**src/rtl/song_writer_pkg.sv**
```systemverilog
// Shared definitions for the song RAM entry format, common with song_reader.
package song_writer_pkg;

    localparam int SONG_WIDTH     = 7;
    localparam int NOTE_WIDTH     = 6;
    localparam int DURATION_WIDTH = 6;
    localparam int METADATA_WIDTH = 3;
    localparam int SLOT_WIDTH     = 2;
    localparam int ADDR_WIDTH     = SLOT_WIDTH + SONG_WIDTH;
    localparam int ENTRY_WIDTH    = 16;

    // Entry field offsets
    localparam int TYPE_BIT = 15;
    localparam int NOTE_LSB = 9;
    localparam int DUR_LSB  = 3;

    localparam logic TYPE_NOTE    = 1'b0;
    localparam logic TYPE_ADVANCE = 1'b1;
    localparam logic [METADATA_WIDTH-1:0] METADATA = '0;

    typedef enum logic [2:0] {
        ST_IDLE,
        ST_ARMED,
        ST_HELD,
        ST_WR_REST,
        ST_WR_NOTE,
        ST_WR_ADV,
        ST_FULL
    } state_t;

    function automatic logic [ENTRY_WIDTH-1:0] make_entry(
        input logic                      typ,
        input logic [NOTE_WIDTH-1:0]     note,
        input logic [DURATION_WIDTH-1:0] dur
    );
        logic [ENTRY_WIDTH-1:0] e;
        e = '0;
        e[TYPE_BIT]                   = typ;
        e[NOTE_LSB +: NOTE_WIDTH]     = note;
        e[DUR_LSB +: DURATION_WIDTH]  = dur;
        e[METADATA_WIDTH-1:0]         = METADATA;
        return e;
    endfunction

endpackage

```
**src/rtl/song_writer_if.sv**
```systemverilog
// Song RAM write port.
interface song_writer_if;
    import song_writer_pkg::*;

    logic                   wr_en;
    logic [ADDR_WIDTH-1:0]  wr_addr;
    logic [ENTRY_WIDTH-1:0] wr_data;

    modport master (output wr_en, wr_addr, wr_data);
    modport slave  (input  wr_en, wr_addr, wr_data);
endinterface

```
**src/rtl/song_writer_beat_counter.sv**
```systemverilog
// Saturating beat counter: synchronous clear wins over tick.
module song_writer_beat_counter
    import song_writer_pkg::*;
(
    input  logic                      clk,
    input  logic                      reset,
    input  logic                      clear,
    input  logic                      tick,
    output logic [DURATION_WIDTH-1:0] count
);

    localparam logic [DURATION_WIDTH-1:0] COUNT_MAX = '1;

    // Count ticks, holding at the maximum value.
    always_ff @(posedge clk or posedge reset) begin
        if (reset) begin
            count <= '0;
        end else if (clear) begin
            count <= '0;
        end else if (tick && (count != COUNT_MAX)) begin
            count <= count + 1'b1;
        end
    end

endmodule

```
**src/rtl/song_writer.sv**
```systemverilog
// Live recorder: turns key presses timed against beat ticks into song entries.
//
// state      | meaning
// IDLE       | no session; waiting for a record rising edge
// ARMED      | counting the gap before the next key press
// HELD       | counting how long the key is held
// WR_REST    | writing an advance entry for the gap
// WR_NOTE    | writing the note entry
// WR_ADV     | writing the advance entry that follows a note
// FULL       | song slot full; waiting for record to drop
module song_writer
    import song_writer_pkg::*;
(
    input  logic                  clk,
    input  logic                  reset,
    input  logic                  record,
    input  logic [SLOT_WIDTH-1:0] song,
    input  logic                  beat_tick,
    input  logic                  key_pressed,
    input  logic [NOTE_WIDTH-1:0] key_note,
    song_writer_if.master         ram,
    output logic                  recording,
    output logic                  full,
    output logic                  record_done,
    output logic [SONG_WIDTH:0]   entry_count
);

    state_t                    state, next_state;
    logic                      record_q, key_q;
    logic [NOTE_WIDTH-1:0]     note_q, note_latched;
    logic [SLOT_WIDTH-1:0]     song_latched;
    logic [SONG_WIDTH-1:0]     entry_idx;
    logic [DURATION_WIDTH-1:0] beat_count, dur;
    logic                      write, latch_song, latch_note, session_end;
    logic                      counting, count_clear;
    logic [ENTRY_WIDTH-1:0]    data;

    assign counting    = (state == ST_ARMED) || (state == ST_HELD);
    assign count_clear = (next_state != state) &&
                         ((next_state == ST_ARMED) || (next_state == ST_HELD));
    assign dur         = (beat_count == '0) ? {{(DURATION_WIDTH-1){1'b0}}, 1'b1} : beat_count;

    song_writer_beat_counter u_beat_counter (
        .clk   (clk),
        .reset (reset),
        .clear (count_clear),
        .tick  (beat_tick && counting),
        .count (beat_count)
    );

    // Next state, write strobe and entry encoding; a write at the last index forces FULL.
    always_comb begin
        next_state  = state;
        write       = 1'b0;
        data        = '0;
        latch_song  = 1'b0;
        latch_note  = 1'b0;
        session_end = 1'b0;
        case (state)
            ST_IDLE: begin
                if (record && !record_q) begin
                    next_state = ST_ARMED;
                    latch_song = 1'b1;
                end
            end
            ST_ARMED: begin
                if (!record) begin
                    next_state  = ST_IDLE;
                    session_end = 1'b1;
                end else if (key_q) begin
                    latch_note = 1'b1;
                    // A tick in this same cycle still belongs to the gap.
                    next_state = ((beat_count != '0) || beat_tick) ? ST_WR_REST : ST_HELD;
                end
            end
            ST_HELD: begin
                if (!key_q || !record) begin
                    next_state = ST_WR_NOTE;
                end
            end
            ST_WR_REST: begin
                write      = 1'b1;
                data       = make_entry(TYPE_ADVANCE, '0, dur);
                next_state = ST_HELD;
            end
            ST_WR_NOTE: begin
                write      = 1'b1;
                data       = make_entry(TYPE_NOTE, note_latched, dur);
                next_state = ST_WR_ADV;
            end
            ST_WR_ADV: begin
                write = 1'b1;
                data  = make_entry(TYPE_ADVANCE, '0, dur);
                if (record) begin
                    next_state = ST_ARMED;
                end else begin
                    next_state  = ST_IDLE;
                    session_end = 1'b1;
                end
            end
            ST_FULL: begin
                if (!record) begin
                    next_state = ST_IDLE;
                end
            end
            default: next_state = ST_IDLE;
        endcase
        if (write && (entry_idx == '1)) begin
            next_state  = ST_FULL;
            session_end = 1'b1;
        end
    end

    // State register.
    always_ff @(posedge clk or posedge reset) begin
        if (reset) state <= ST_IDLE;
        else       state <= next_state;
    end

    // Input registers used for edge detection and note sampling.
    always_ff @(posedge clk or posedge reset) begin
        if (reset) begin
            record_q <= 1'b0;
            key_q    <= 1'b0;
            note_q   <= '0;
        end else begin
            record_q <= record;
            key_q    <= key_pressed;
            note_q   <= key_note;
        end
    end

    // Session song slot and the note of the current press.
    always_ff @(posedge clk or posedge reset) begin
        if (reset) begin
            song_latched <= '0;
            note_latched <= '0;
        end else begin
            if (latch_song) song_latched <= song;
            if (latch_note) note_latched <= note_q;
        end
    end

    // Write index and per-session entry count.
    always_ff @(posedge clk or posedge reset) begin
        if (reset) begin
            entry_idx   <= '0;
            entry_count <= '0;
        end else if (latch_song) begin
            entry_idx   <= '0;
            entry_count <= '0;
        end else if (write) begin
            entry_idx   <= entry_idx + 1'b1;
            entry_count <= entry_count + 1'b1;
        end
    end

    // One-cycle session-end pulse.
    always_ff @(posedge clk or posedge reset) begin
        if (reset) record_done <= 1'b0;
        else       record_done <= session_end;
    end

    assign ram.wr_en   = write;
    assign ram.wr_addr = {song_latched, entry_idx};
    assign ram.wr_data = data;
    assign recording   = (state != ST_IDLE) && (state != ST_FULL);
    assign full        = (state == ST_FULL);

endmodule

```
**src/flat_wrapper.sv**
```systemverilog
// flat-port wrapper written by rule: the top's interface ports become plain ports
module song_writer_flat import song_writer_pkg::*;
  (clk, reset, record, song, beat_tick, key_pressed, key_note, recording, full, record_done, entry_count, ram_wr_en, ram_wr_addr, ram_wr_data);
  song_writer_if ram_i ();
  input  logic clk;
  input  logic reset;
  input  logic record;
  input  logic [SLOT_WIDTH-1:0] song;
  input  logic beat_tick;
  input  logic key_pressed;
  input  logic [NOTE_WIDTH-1:0] key_note;
  output logic recording;
  output logic full;
  output logic record_done;
  output logic [SONG_WIDTH:0] entry_count;
  output wire logic [$bits(ram_i.wr_en)-1:0] ram_wr_en;
  output wire logic [$bits(ram_i.wr_addr)-1:0] ram_wr_addr;
  output wire logic [$bits(ram_i.wr_data)-1:0] ram_wr_data;
  assign ram_wr_en = ram_i.wr_en;
  assign ram_wr_addr = ram_i.wr_addr;
  assign ram_wr_data = ram_i.wr_data;
  song_writer u_core (.clk(clk), .reset(reset), .record(record), .song(song), .beat_tick(beat_tick), .key_pressed(key_pressed), .key_note(key_note), .ram(ram_i), .recording(recording), .full(full), .record_done(record_done), .entry_count(entry_count));
endmodule
```
**config.mk**
```make
export PLATFORM = asap7
export DESIGN_NAME = song_writer_flat
export DESIGN_NICKNAME = d
export VERILOG_FILES = /design/src/rtl/song_writer_pkg.sv /design/src/rtl/song_writer_if.sv /design/src/rtl/song_writer_beat_counter.sv /design/src/rtl/song_writer.sv /design/src/flat_wrapper.sv
export SDC_FILE = /design/constraint.sdc
export NUM_CORES = 1
export LEC_CHECK = 0
export ABC_AREA = 1
export BUFFER_PORTS_ARGS = -buffer_cell BUFx2_ASAP7_75t_R
export CORE_MARGIN = 2
export CORE_UTILIZATION = 56
export CORNER = TC
export CTS_CLUSTER_SIZE = 40
export DETAILED_ROUTE_END_ITERATION = 8
export MAX_ROUTING_LAYER = M5
export PLACE_DENSITY = 0.77
export SYNTH_ARGS = -nofsm -noshare
export SYNTH_HDL_FRONTEND = slang
export SYNTH_SLANG_ARGS = --single-unit
```
**constraint.sdc**
```tcl
# times in ps, capacitances in fF
create_clock -name clk -period 392 [get_ports clk]
set_input_delay 58.8 -clock clk [delete_from_list [all_inputs] [get_ports clk]]
set_output_delay 58.8 -clock clk [all_outputs]
set_load 10 [all_outputs]
```
==> results.rst, run 1 <==
.. list-table::
   :header-rows: 1

   * - Metric
     - Value
   * - Status
     - complete, no violations
   * - Drt total wl
     - roughly 630 um
   * - Final-stage net count
     - 358
   * - Final total negative setup slack
     - 0 ps
   * - Initial DRC Count
     - 63
   * - Post-cts repair resize count
     - 0
   * - Total Power
     - approximately 0.52 mW
   * - Crit-path max FO
     - 6
   * - Transition at the pin with the smallest max-transition slack
     - around 120 ps
   * - Count of buffers inserted at the top-level ports
     - 46
   * - Global-route wire length before repair
     - 1.004 mm
   * - Relative slew slack
     - between 60% and 70%
   * - Area of the mapped netlist
     - 34.34 um^2
   * - Final design area excluding fillers
     - 42.68 um^2
   * - Proportion of netlist area held by the largest area contributor
     - between 40 and 50%
   * - Final weighted congestion of routability-driven global placement
     - slightly above 0.6
   * - Highest ir drop seen on vdd
     - about 2.7 mV
   * - Number of setup violations in the final report
     - 0
   * - Max Buffers Root-to-Sink
     - 2
   * - Number of endpoints with negative hold slack in the final report
     - 0
   * - Unique masters post-synth
     - 29
   * - First drt pass iteration count
     - 2
   * - Number of synthesis warnings
     - 1
   * - Setup repair after global routing missed its margin
     - false
   * - Achievable frequency
     - approximately 2700 MHz
   * - Number of pins with negative max-slew slack in the final report
     - 0
   * - Clock root cell
     - BUFx2_ASAP7_75t_R
   * - Core Region
     - 58.79 um^2
   * - Clock tree from TritonCTS
     - built
   * - Proportion of layout cells with a drive suffix above 1
     - between 30% and 40%
   * - Total Routing Usage GR
     - under 10%
   * - Power density relative to cell area
     - around 12000 nW/um^2
   * - Clock skew
     - between 5 and 6 ps
   * - Clock transition at the register clock pins on the worst setup and hold paths after CTS
     - 38 ps
   * - Count of unresolved DRC violations after routing
     - 0
   * - Max Cap Violations
     - 0
   * - Leakage power summed over all cells
     - slightly above 30 nW
   * - Number of buffers added by the clock tree synthesis step
     - 5
   * - Synthesized instance count
     - 240
   * - Final Core Density
     - 72.59%
   * - Worst min-delay path class
     - in2reg
   * - Crit Path Class
     - reg2out
   * - Die Footprint
     - approximately 140 um^2
   * - Area Overhead vs Synth
     - 24.29%
   * - Via count
     - between 2000 and 2500
   * - Shortest period the worst path allows
     - approximately 370 ps
   * - Non-filler cells in the finished layout
     - roughly 400
   * - DRT antenna net count
     - 0
   * - Number of global-route vias before repair
     - around 2200
   * - Share of the cycle needed by the critical path after routing
     - between 90 and 100%
   * - Number of clock sinks
     - 41
   * - Sequential element share of the synthesized area
     - between 40% and 50%
   * - Clock latency at the later pin of the worst-skew pair
     - approximately 55 ps
   * - Die Ht
     - 11.83 um
   * - Launching element type of the critical path
     - register
   * - Largest cells by area after synthesis
     - DFFASRHQNx1_ASAP7_75t_R (45%), NOR2x1_ASAP7_75t_R (7.4%), NAND2x1_ASAP7_75t_R (5.4%), OAI21x1_ASAP7_75t_R (4.4%), NOR2x2_ASAP7_75t_R (4.2%)
   * - Async set or reset register ratio after synthesis
     - between 90% and 100%
   * - Critical Path RT
     - about 330 ps
   * - GRT overflow
     - 0
   * - Primary FF master, synth
     - DFFASRHQNx1_ASAP7_75t_R
   * - Biggest area consumer among synthesized cells
     - DFFASRHQNx1_ASAP7_75t_R
   * - Horiz. Die Dim
     - between 10 and 15 um
   * - Cell area after placement
     - 40.81 um^2
   * - Pin count of the biggest net entering global routing
     - 42
   * - Top library cells by usage in the layout, fill and taps aside
     - BUFx2_ASAP7_75t_R (59), DFFASRHQNx1_ASAP7_75t_R (41), TIEHIx1_ASAP7_75t_R (41)
   * - CP arrival
     - between 300 and 400 ps
   * - CTS H-tree depth
     - 2
   * - Diode count
     - 0
   * - Critical path capture point type
     - primary output
   * - DR WL/cell
     - 1.572 um
   * - Vias/cell
     - around 5.8
   * - #FFs+latches synth
     - 41
   * - Number of standard-cell rows in the floorplan
     - 28
   * - Initial core utilization
     - 58.41%
   * - Most common cell after layout, fill and taps aside
     - BUFx2_ASAP7_75t_R
   * - DP Wirelength
     - roughly 500 um
   * - Io pins
     - 50
   * - Mean instance size in the synthesized netlist
     - ~0.14 um^2
   * - Placed Instances
     - 380
## kinds of logic (layout without fill, tap and decap cells)
logic type | Yosys count | after routing | synth area share [%]
AOI/OAI and AO/OA | 38 | 38 | 12.02
and+or+nand+nor | 108 | 108 | 32.65
xor gates and xnor gates | 6 | 6 | 2.803
other | 2 | 44 | 0.2548
buffers and inverters | 45 | 109 | 7.006
DFF | 41 | 41 | 45.27
## sequential cells by signal, summed over array words and instances (netlist names)
register and count:
u_core.state 3, u_core.song_latched 2, u_core.record_done 1, u_core.note_q 6
u_core.record_q 1, u_core.entry_idx 7, u_core.entry_count 8, u_core.note_latched 6
u_core.u_beat_counter.count 6, u_core.key_q 1
## layout make-up
cell class | instances | area [um^2]
tap | 56 | 1.633
clock buffer | 7 | 0.6124
inverter | 38 | 1.793
fill | 325 | 16.11
timing repair buffer | 63 | 4.797
clock inverter | 1 | 0.07290
multi-input combinational | 152 | 16.30
sequential | 41 | 15.54
tie | 44 | 1.925
## synthesized netlist by cell type (3+ instances only)
| master | instances |
|---|---|
| OAI21x1_ASAP7_75t_R | 13 |
| XOR2x2_ASAP7_75t_R | 5 |
| NAND2x1_ASAP7_75t_R | 21 |
| NOR2x2_ASAP7_75t_R | 10 |
| INVx1_ASAP7_75t_R | 33 |
| NAND3x2_ASAP7_75t_R | 3 |
| AND2x2_ASAP7_75t_R | 9 |
| AND3x1_ASAP7_75t_R | 13 |
| NOR2x1_ASAP7_75t_R | 29 |
| OA21x2_ASAP7_75t_R | 3 |
| NAND3x1_ASAP7_75t_R | 4 |
| BUFx2_ASAP7_75t_R | 4 |
| AOI21x1_ASAP7_75t_R | 10 |
| OR3x1_ASAP7_75t_R | 13 |
| AO21x1_ASAP7_75t_R | 11 |
| DFFASRHQNx1_ASAP7_75t_R | 41 |
## path summary, 6_finish.rpt
kind / startpoint / endpoint / slack (ps) / depth (start not counted)
hold / removal: record / u_core.record_q / 8 / 1
hold reg to reg: u_core.note_latched[3] / u_core.note_latched[3] / 56 / 1
setup reg to reg: u_core.state[1] / u_core.u_beat_counter.count[3] / 66 / 8
min in group asynchronous: reset / u_core.u_beat_counter.count[2] / 40 / 3
setup / recovery: u_core.state[0] / ram_wr_data[3] / 27 / 7
max in group asynchronous: reset / u_core.note_q[2] / 318 / 3
## worst max-delay path: stages, from the launching register on
cell	delay [ps]
DFFASRHQNx1_ASAP7_75t_R	75
BUFx6f_ASAP7_75t_R	28
NOR2x2_ASAP7_75t_R	16
NAND2x2_ASAP7_75t_R	15
NAND3x2_ASAP7_75t_R	26
BUFx3_ASAP7_75t_R	29
OA21x2_ASAP7_75t_R	24
BUFx2_ASAP7_75t_R	37
## timing repair
item | CTS | global route
setup buffers | 4 | 3
endpoints found under the setup margin | 3 | 3
pin swaps | 0 | 1
hold buffers | 7 | 0
endpoints found under the hold margin | 7 | 0
## through the flow
step / hold WS (ps) / setup WS [ps]
floorplan: 48.42 / 68.43
global placement: 58.29 / 52.84
detailed placement: 58.68 / 46.68
CTS: 7.793 / 5.837
global route: 5.778 / 15.53
finish: 8.067 / 26.80
## routing by layer
metal	wire, um	share of wire (%)	global-route usage, %	vias to the layer above
M2	232	37	12.30	1260
M6	0	0	-	0
M4	68	11	2.426	32
M3	299	47	10.97	145
M5	33	5.2	1.929	0
M7	0	0	-	-
M1	-	-	-	911
## report_power, final
part | switching [mW] | internal, mW | total, mW
Clock | 0.0405 | 0.0251 | 0.0655
Combinational | 0.205 | 0.0912 | 0.296
Sequential | 0.0258 | 0.131 | 0.157
Note: power is estimated with default switching activity, not from simulation.
==> run 2: changes to the inputs <==
--- a/config.mk
+++ b/config.mk
@@ -12,7 +12,6 @@
 export CORNER = TC
 export CTS_CLUSTER_SIZE = 40
 export DETAILED_ROUTE_END_ITERATION = 8
-export MAX_ROUTING_LAYER = M5
 export PLACE_DENSITY = 0.77
 export SYNTH_ARGS = -nofsm -noshare
 export SYNTH_HDL_FRONTEND = slang
==> results.rst, run 2 (same netlist as run 1, synthesis figures left out) <==
.. list-table::
   :header-rows: 1

   * - Metric
     - Value
   * - Status
     - complete, no violations
   * - Routed wl M3
     - approximately 300 um
   * - CTS H-tree depth
     - 2
   * - Area taken by flip-flops and latches
     - 15.54 um^2
   * - Vias/cell
     - ~5.7
   * - Crit-path max FO
     - 10
   * - Global-route wire length before repair
     - about 1 mm
   * - Wl on M2
     - between 200 and 250 um
   * - Count of buffers inserted at the top-level ports
     - 46
   * - Largest register by flop count
     - u_core.entry_count
   * - Leakage power summed over all cells
     - between 30 and 40 nW
   * - Horiz. Die Dim
     - 11.83 um
   * - Final weighted congestion of routability-driven global placement
     - 0.5626
   * - Max FFs per register
     - 8
   * - Non-filler cells in the finished layout
     - 403
   * - Length in cells of the worst reg-to-reg path
     - 11
   * - Final total negative setup slack
     - 0 ps
   * - Clock tree from TritonCTS
     - built
   * - Setup repair after global routing missed its margin
     - false
   * - Clock transition at the register clock pins on the worst setup and hold paths after CTS
     - about 38 ps
   * - Final-stage net count
     - approximately 360
   * - Core Region
     - 58.79 um^2
   * - M3 Usage GRT
     - 11.04%
   * - Register-to-register path setup slack
     - about 55 ps
   * - Die Ht
     - 11.83 um
   * - Most common cell after layout, fill and taps aside
     - BUFx2_ASAP7_75t_R
   * - Clock root cell
     - BUFx2_ASAP7_75t_R
   * - Worst reg2reg endpoint
     - u_core.u_beat_counter.count[2]
   * - FILL cells
     - 320
   * - Number of global-route vias before repair
     - approximately 2100
   * - Critical Path RT
     - around 330 ps
   * - Global-route M2 utilization
     - 12.35%
   * - GRT overflow
     - 0
   * - Area occupied by multi-input gates
     - about 16 um^2
   * - M4 layer wire length in the routed design
     - 71 um
   * - Max Cap Violations
     - 0
   * - Worst hold path startpoint
     - record
   * - Drt total wl
     - about 640 um
   * - RR Startpoint
     - u_core.state[1]
   * - Critical path capture point type
     - primary output
   * - Initial core utilization
     - between 50 and 60%
   * - Number of pins with negative max-slew slack in the final report
     - 0
   * - Max Buffers Root-to-Sink
     - 2
   * - Largest regs
     - u_core.entry_count (8), u_core.entry_idx (7)
   * - Placed Instances
     - 380
   * - Relative slew slack
     - between 60% and 70%
   * - Worst Hold Endpoint
     - u_core.record_q
   * - DR WL/cell
     - between 1.5 and 2 um
   * - Number of buffers added by the clock tree synthesis step
     - 5
   * - Number of setup violations in the final report
     - 0
   * - Clock skew
     - just over 6 ps
   * - Proportion of layout cells with a drive suffix above 1
     - about a third
   * - CP arrival
     - about 310 ps
   * - Top library cells by usage in the layout, fill and taps aside
     - BUFx2_ASAP7_75t_R (58), DFFASRHQNx1_ASAP7_75t_R (41), TIEHIx1_ASAP7_75t_R (41)
   * - Io pins
     - 50
   * - Worst min-delay path class
     - in2reg
   * - Transition at the pin with the smallest max-transition slack
     - approximately 120 ps
   * - M4 Resource Use GR
     - 2.426%
   * - Share of the cycle needed by the critical path after routing
     - a little over nine tenths
   * - Count of unresolved DRC violations after routing
     - 0
   * - Hold Path Cell Cnt
     - 1
   * - Total Routing Usage GR
     - ~5.7%
   * - Number of standard-cell rows in the floorplan
     - 28
   * - DRT antenna net count
     - 0
   * - Launching element type of the critical path
     - register
   * - Crit Path Class
     - reg2out
   * - Highest ir drop seen on vdd
     - a little over 3 mV
   * - Achievable frequency
     - about 2700 MHz
   * - First drt pass iteration count
     - 3
   * - Via count
     - 2314
   * - DP Wirelength
     - between 500 and 600 um
   * - Shortest period the worst path allows
     - 370.4 ps
   * - Power density relative to cell area
     - roughly 12000 nW/um^2
   * - Peak-usage layer in the global routing report
     - M2
   * - Pin count of the biggest net entering global routing
     - between 40 and 50
   * - Number of clock sinks
     - 41
   * - Number of endpoints with negative hold slack in the final report
     - 0
   * - Die Footprint
     - between 100 and 150 um^2
   * - Clock latency at the later pin of the worst-skew pair
     - about 56 ps
   * - Diode count
     - 0
   * - Initial DRC Count
     - between 40 and 50
   * - Area Overhead vs Synth
     - 24.67%
==> run 2: cell count changes in the layout (fill, tap and decap cells not counted), sizes merged <==
cell | before | now
INV | 39 | 40
==> run 2: layout make-up <==
type,instances,area share [%]
multi-input cells,152,38.08
inverters,38,4.223
clock buffers,6,1.328
tie cells,44,4.496
flip-flops and latches,41,36.31
well taps,56,3.815
clock inverters,2,0.3406
repair buffers,64,11.41
==> run 2: how the worst max path moves through the flow <==
stage / slack (ps) / endpoint / from / cells after the start
final: 22 / ram_wr_data[4] / u_core.state[1] / 7
after floorplan: 68 / ram_wr_data[3] / u_core.state[0] / 5
after global routing: 5 / ram_wr_data[4] / u_core.state[1] / 7
after detailed placement: 48 / u_core.u_beat_counter.count[0] / u_core.state[1] / 9
after CTS: 3 / ram_wr_data[4] / u_core.state[1] / 7
after global placement: 53 / ram_wr_data[4] / u_core.state[1] / 7
==> run 2: layer usage <==
metal,vias to the layer above,share of wire [%]
M1,913,-
M5,0,5.2
M6,0,0
M4,33,11
M3,144,48
M2,1224,36
M7,-,0
==> run 2: worst max-delay path, stage by stage (launching register included) <==
cell                     delay, ps
DFFASRHQNx1_ASAP7_75t_R         82
INVx3_ASAP7_75t_R               29
NOR2x2_ASAP7_75t_R              21
NAND2x2_ASAP7_75t_R             20
NAND3x2_ASAP7_75t_R             23
INVx3_ASAP7_75t_R               25
NOR2x1_ASAP7_75t_R              14
BUFx2_ASAP7_75t_R               40
==> run 2: timing repair <==
action | 4_1_cts | 5_1_grt
setup buffers | 4 | 4
hold endpoints to repair | 7 | 0
pin swaps | 0 | 1
setup endpoints to repair | 3 | 3
gates resized for setup | 0 | 1
cloned | 0 | 0
hold buffers | 7 | 0
==> run 2: through the flow <==
| step | setup slack, ps | total power [mW] | utilization [%] | hold slack [ps] | instance area [um^2] |
|---|---|---|---|---|---|
| 6_report | 21.58 | 0.5233 | 72.82 | 8.540 | 42.81 |
| 5_1_grt | 5.134 | 0.5412 | 72.82 | 4.883 | 42.81 |
| 4_1_cts | 2.506 | 0.5166 | 72.20 | 7.749 | 42.44 |
| 3_5_place_dp | 47.86 | 0.4425 | 69.42 | 58.71 | 40.81 |
| 3_3_place_gp | 52.95 | 0.4401 | 69.42 | 58.31 | 40.81 |
| 2_1_floorplan | 68.43 | 0.4028 | - | 48.42 | 36.17 |
==> run 2: where the power goes <==
group          internal (mW)  switching (mW)  total [mW]
logic                 0.0928           0.205       0.298
registers              0.131          0.0266       0.157
clock network         0.0258          0.0424      0.0682
total                  0.249           0.274       0.523
==> run 3: changes to the inputs <==
--- a/config.mk
+++ b/config.mk
@@ -12,7 +12,7 @@
 export CORNER = TC
 export CTS_CLUSTER_SIZE = 40
 export DETAILED_ROUTE_END_ITERATION = 8
-export PLACE_DENSITY = 0.77
+export PLACE_DENSITY = 0.92
 export SYNTH_ARGS = -nofsm -noshare
 export SYNTH_HDL_FRONTEND = slang
 export SYNTH_SLANG_ARGS = --single-unit
==> results.rst, run 3 (same netlist as run 1, synthesis figures left out) <==
.. list-table::
   :header-rows: 1

   * - Metric
     - Value
   * - Status
     - complete, no violations
   * - CTS H-tree depth
     - 2
   * - DRT antenna net count
     - 0
   * - Worst min-delay path class
     - in2reg
   * - Die Ht
     - around 12 um
   * - GRT overflow
     - 0
   * - Final total negative setup slack
     - 0 ps
   * - Relative slew slack
     - between 60% and 70%
   * - Max FFs per register
     - 8
   * - Io pins
     - 50
   * - Crit-path max FO
     - 9
   * - Final-stage net count
     - around 360
   * - Number of clock sinks
     - 41
   * - Shortest period the worst path allows
     - between 300 and 400 ps
   * - Transition at the pin with the smallest max-transition slack
     - 127.0 ps
   * - Initial DRC Count
     - 63
   * - Number of standard-cell rows in the floorplan
     - 28
   * - First drt pass iteration count
     - 3
   * - Clock skew
     - approximately 6.4 ps
   * - Crit Path Class
     - reg2out
   * - Clock tree from TritonCTS
     - built
   * - M4 layer wire length in the routed design
     - between 60 and 70 um
   * - Non-filler cells in the finished layout
     - 403
   * - Clock latency at the later pin of the worst-skew pair
     - about 55 ps
   * - Relative contribution of combinational cells to total power
     - a little under three fifths
   * - Diode count
     - 0
   * - Achievable frequency
     - ~2700 MHz
   * - Wl on M2
     - between 200 and 250 um
   * - Total Routing Usage GR
     - about 5.8%
   * - Placed Instances
     - 380
   * - Largest register by flop count
     - u_core.entry_count
   * - CP arrival
     - 316 ps
   * - Highest ir drop seen on vdd
     - 2.872 mV
   * - Setup repair after global routing missed its margin
     - false
   * - Final weighted congestion of routability-driven global placement
     - roughly 0.55
   * - Launching element type of the critical path
     - register
   * - Switching share of power
     - between 50 and 60%
   * - Share of power burned in registers
     - around 30%
   * - Top library cells by usage in the layout, fill and taps aside
     - BUFx2_ASAP7_75t_R (58), DFFASRHQNx1_ASAP7_75t_R (41), TIEHIx1_ASAP7_75t_R (41)
   * - Number of buffers added by the clock tree synthesis step
     - 5
   * - Number of global-route vias before repair
     - 2220
   * - Drt total wl
     - 658 um
   * - Share of the cycle needed by the critical path after routing
     - between 90% and 100%
   * - Number of setup violations in the final report
     - 0
   * - Vias/cell
     - 5.878
   * - Routed wl M3
     - around 350 um
   * - Clock transition at the register clock pins on the worst setup and hold paths after CTS
     - about 39 ps
   * - Number of endpoints with negative hold slack in the final report
     - 0
   * - Clock root cell
     - BUFx2_ASAP7_75t_R
   * - Via count
     - about 2400
   * - Leakage power summed over all cells
     - about 32 nW
   * - Worst-path cell chain
     - INVx3 > NOR2x2 > NAND2x2 > NAND3x2 > BUFx3 > OA21x2 > BUFx2
   * - Largest regs
     - u_core.entry_count (8), u_core.entry_idx (7)
   * - Critical Path RT
     - about 330 ps
   * - Power density relative to cell area
     - 12510 nW/um^2
   * - Pin count of the biggest net entering global routing
     - 42
   * - Internal power
     - between 0.2 and 0.3 mW
   * - DP Wirelength
     - 515.7 um
   * - Count of unresolved DRC violations after routing
     - 0
   * - Clk network pwr share
     - between 10% and 20%
   * - Delay of the slowest cell on the worst path
     - slightly below 80 ps
   * - Max Buffers Root-to-Sink
     - 2
   * - Horiz. Die Dim
     - around 12 um
   * - Initial core utilization
     - between 50% and 60%
   * - Global-route wire length before repair
     - 1.055 mm
   * - Core Region
     - between 50 and 60 um^2
   * - Count of buffers inserted at the top-level ports
     - 46
   * - Max Cap Violations
     - 0
   * - Most common cell after layout, fill and taps aside
     - BUFx2_ASAP7_75t_R
   * - Net Sw Power
     - 0.2728 mW
   * - DR WL/cell
     - between 1.5 and 2 um
   * - Number of pins with negative max-slew slack in the final report
     - 0
   * - Area Overhead vs Synth
     - 25.39%
   * - Slowest library cell on the worst path
     - DFFASRHQNx1_ASAP7_75t_R
   * - Critical path capture point type
     - primary output
   * - Proportion of layout cells with a drive suffix above 1
     - 31.99%
   * - Die Footprint
     - 139.9 um^2
   * - Register-to-register path setup slack
     - 55 ps
[run 3: cell types whose count changed in the layout (fill, tap and decap cells not counted), sizes merged]
cell / delta
INV: -2
BUF: +2
[run 3: path summary, 6_finish.rpt]
kind,cells past startpoint,startpoint,endpoint
setup / recovery,7,u_core.state[1],ram_wr_data[3]
hold / removal,1,record,u_core.record_q
setup reg to reg,11,u_core.state[1],u_core.u_beat_counter.count[2]
hold reg to reg,1,u_core.note_latched[4],u_core.note_latched[4]
max in group asynchronous,3,reset,u_core.note_latched[4]
min in group asynchronous,3,reset,u_core.entry_count[7]
[run 3: critical path, delay by kind of cell, from the launching register on]
kind	cells	cell delay, ps
flip-flops	1	79
AND/OR/NAND/NOR	3	67
buffers and inverters	3	90
AO/OA/AOI/OAI	1	22
[run 3: cell type report]
| class | count | area, um^2 |
|---|---|---|
| Sequential cell | 41 | 15.54 |
| Multi-Input combinational cell | 152 | 16.30 |
| Inverter | 38 | 1.793 |
| Clock buffer | 8 | 0.9185 |
| Tap cell | 56 | 1.633 |
| Tie cell | 44 | 1.925 |
| Fill cell | 284 | 15.73 |
| Timing Repair Buffer | 64 | 4.943 |
[run 3: repair_timing]
action	4_1_cts	5_1_grt
setup buffers	4	4
pin swaps	0	1
resized for setup	0	0
endpoints found under the hold margin	7	0
endpoints found under the setup margin	3	3
hold buffers	7	0
[run 3: per-stage QoR]
stage | setup WS (ps) | cell area, um^2 | util [%] | hold WS (ps) | power (mW)
2_1_floorplan | 68.43 | 36.17 | - | 48.42 | 0.4028
3_3_place_gp | 54.18 | 40.81 | 69.42 | 58.31 | 0.4394
3_5_place_dp | 46.91 | 40.81 | 69.42 | 58.79 | 0.4432
4_1_cts | 4.087 | 42.70 | 72.64 | 7.301 | 0.5318
5_1_grt | 5.559 | 43.05 | 73.24 | 4.442 | 0.5556
6_report | 17.51 | 43.05 | 73.24 | 6.890 | 0.5384
[run 3: routing by layer]
metal / track usage [%] / vias to the layer above / share of wire [%]
M4: 2.137 / 42 / 9.3
M3: 12.54 / 137 / 52
M6: 0 / 0 / 0
M5: 2.018 / 0 / 5.9
M7: 0 / - / 0
M2: 11.67 / 1277 / 32
M1: - / 913 / -
[run 3: power by group through the flow]
stage / Clock [mW] / Sequential, mW / Combinational [mW]
6_report: 0.0802 / 0.158 / 0.300
5_1_grt: 0.0840 / 0.159 / 0.312
4_1_cts: 0.0806 / 0.158 / 0.294
3_5_place_dp: 0 / 0.165 / 0.278
3_3_place_gp: 0 / 0.164 / 0.275
2_1_floorplan: 0 / 0.161 / 0.242
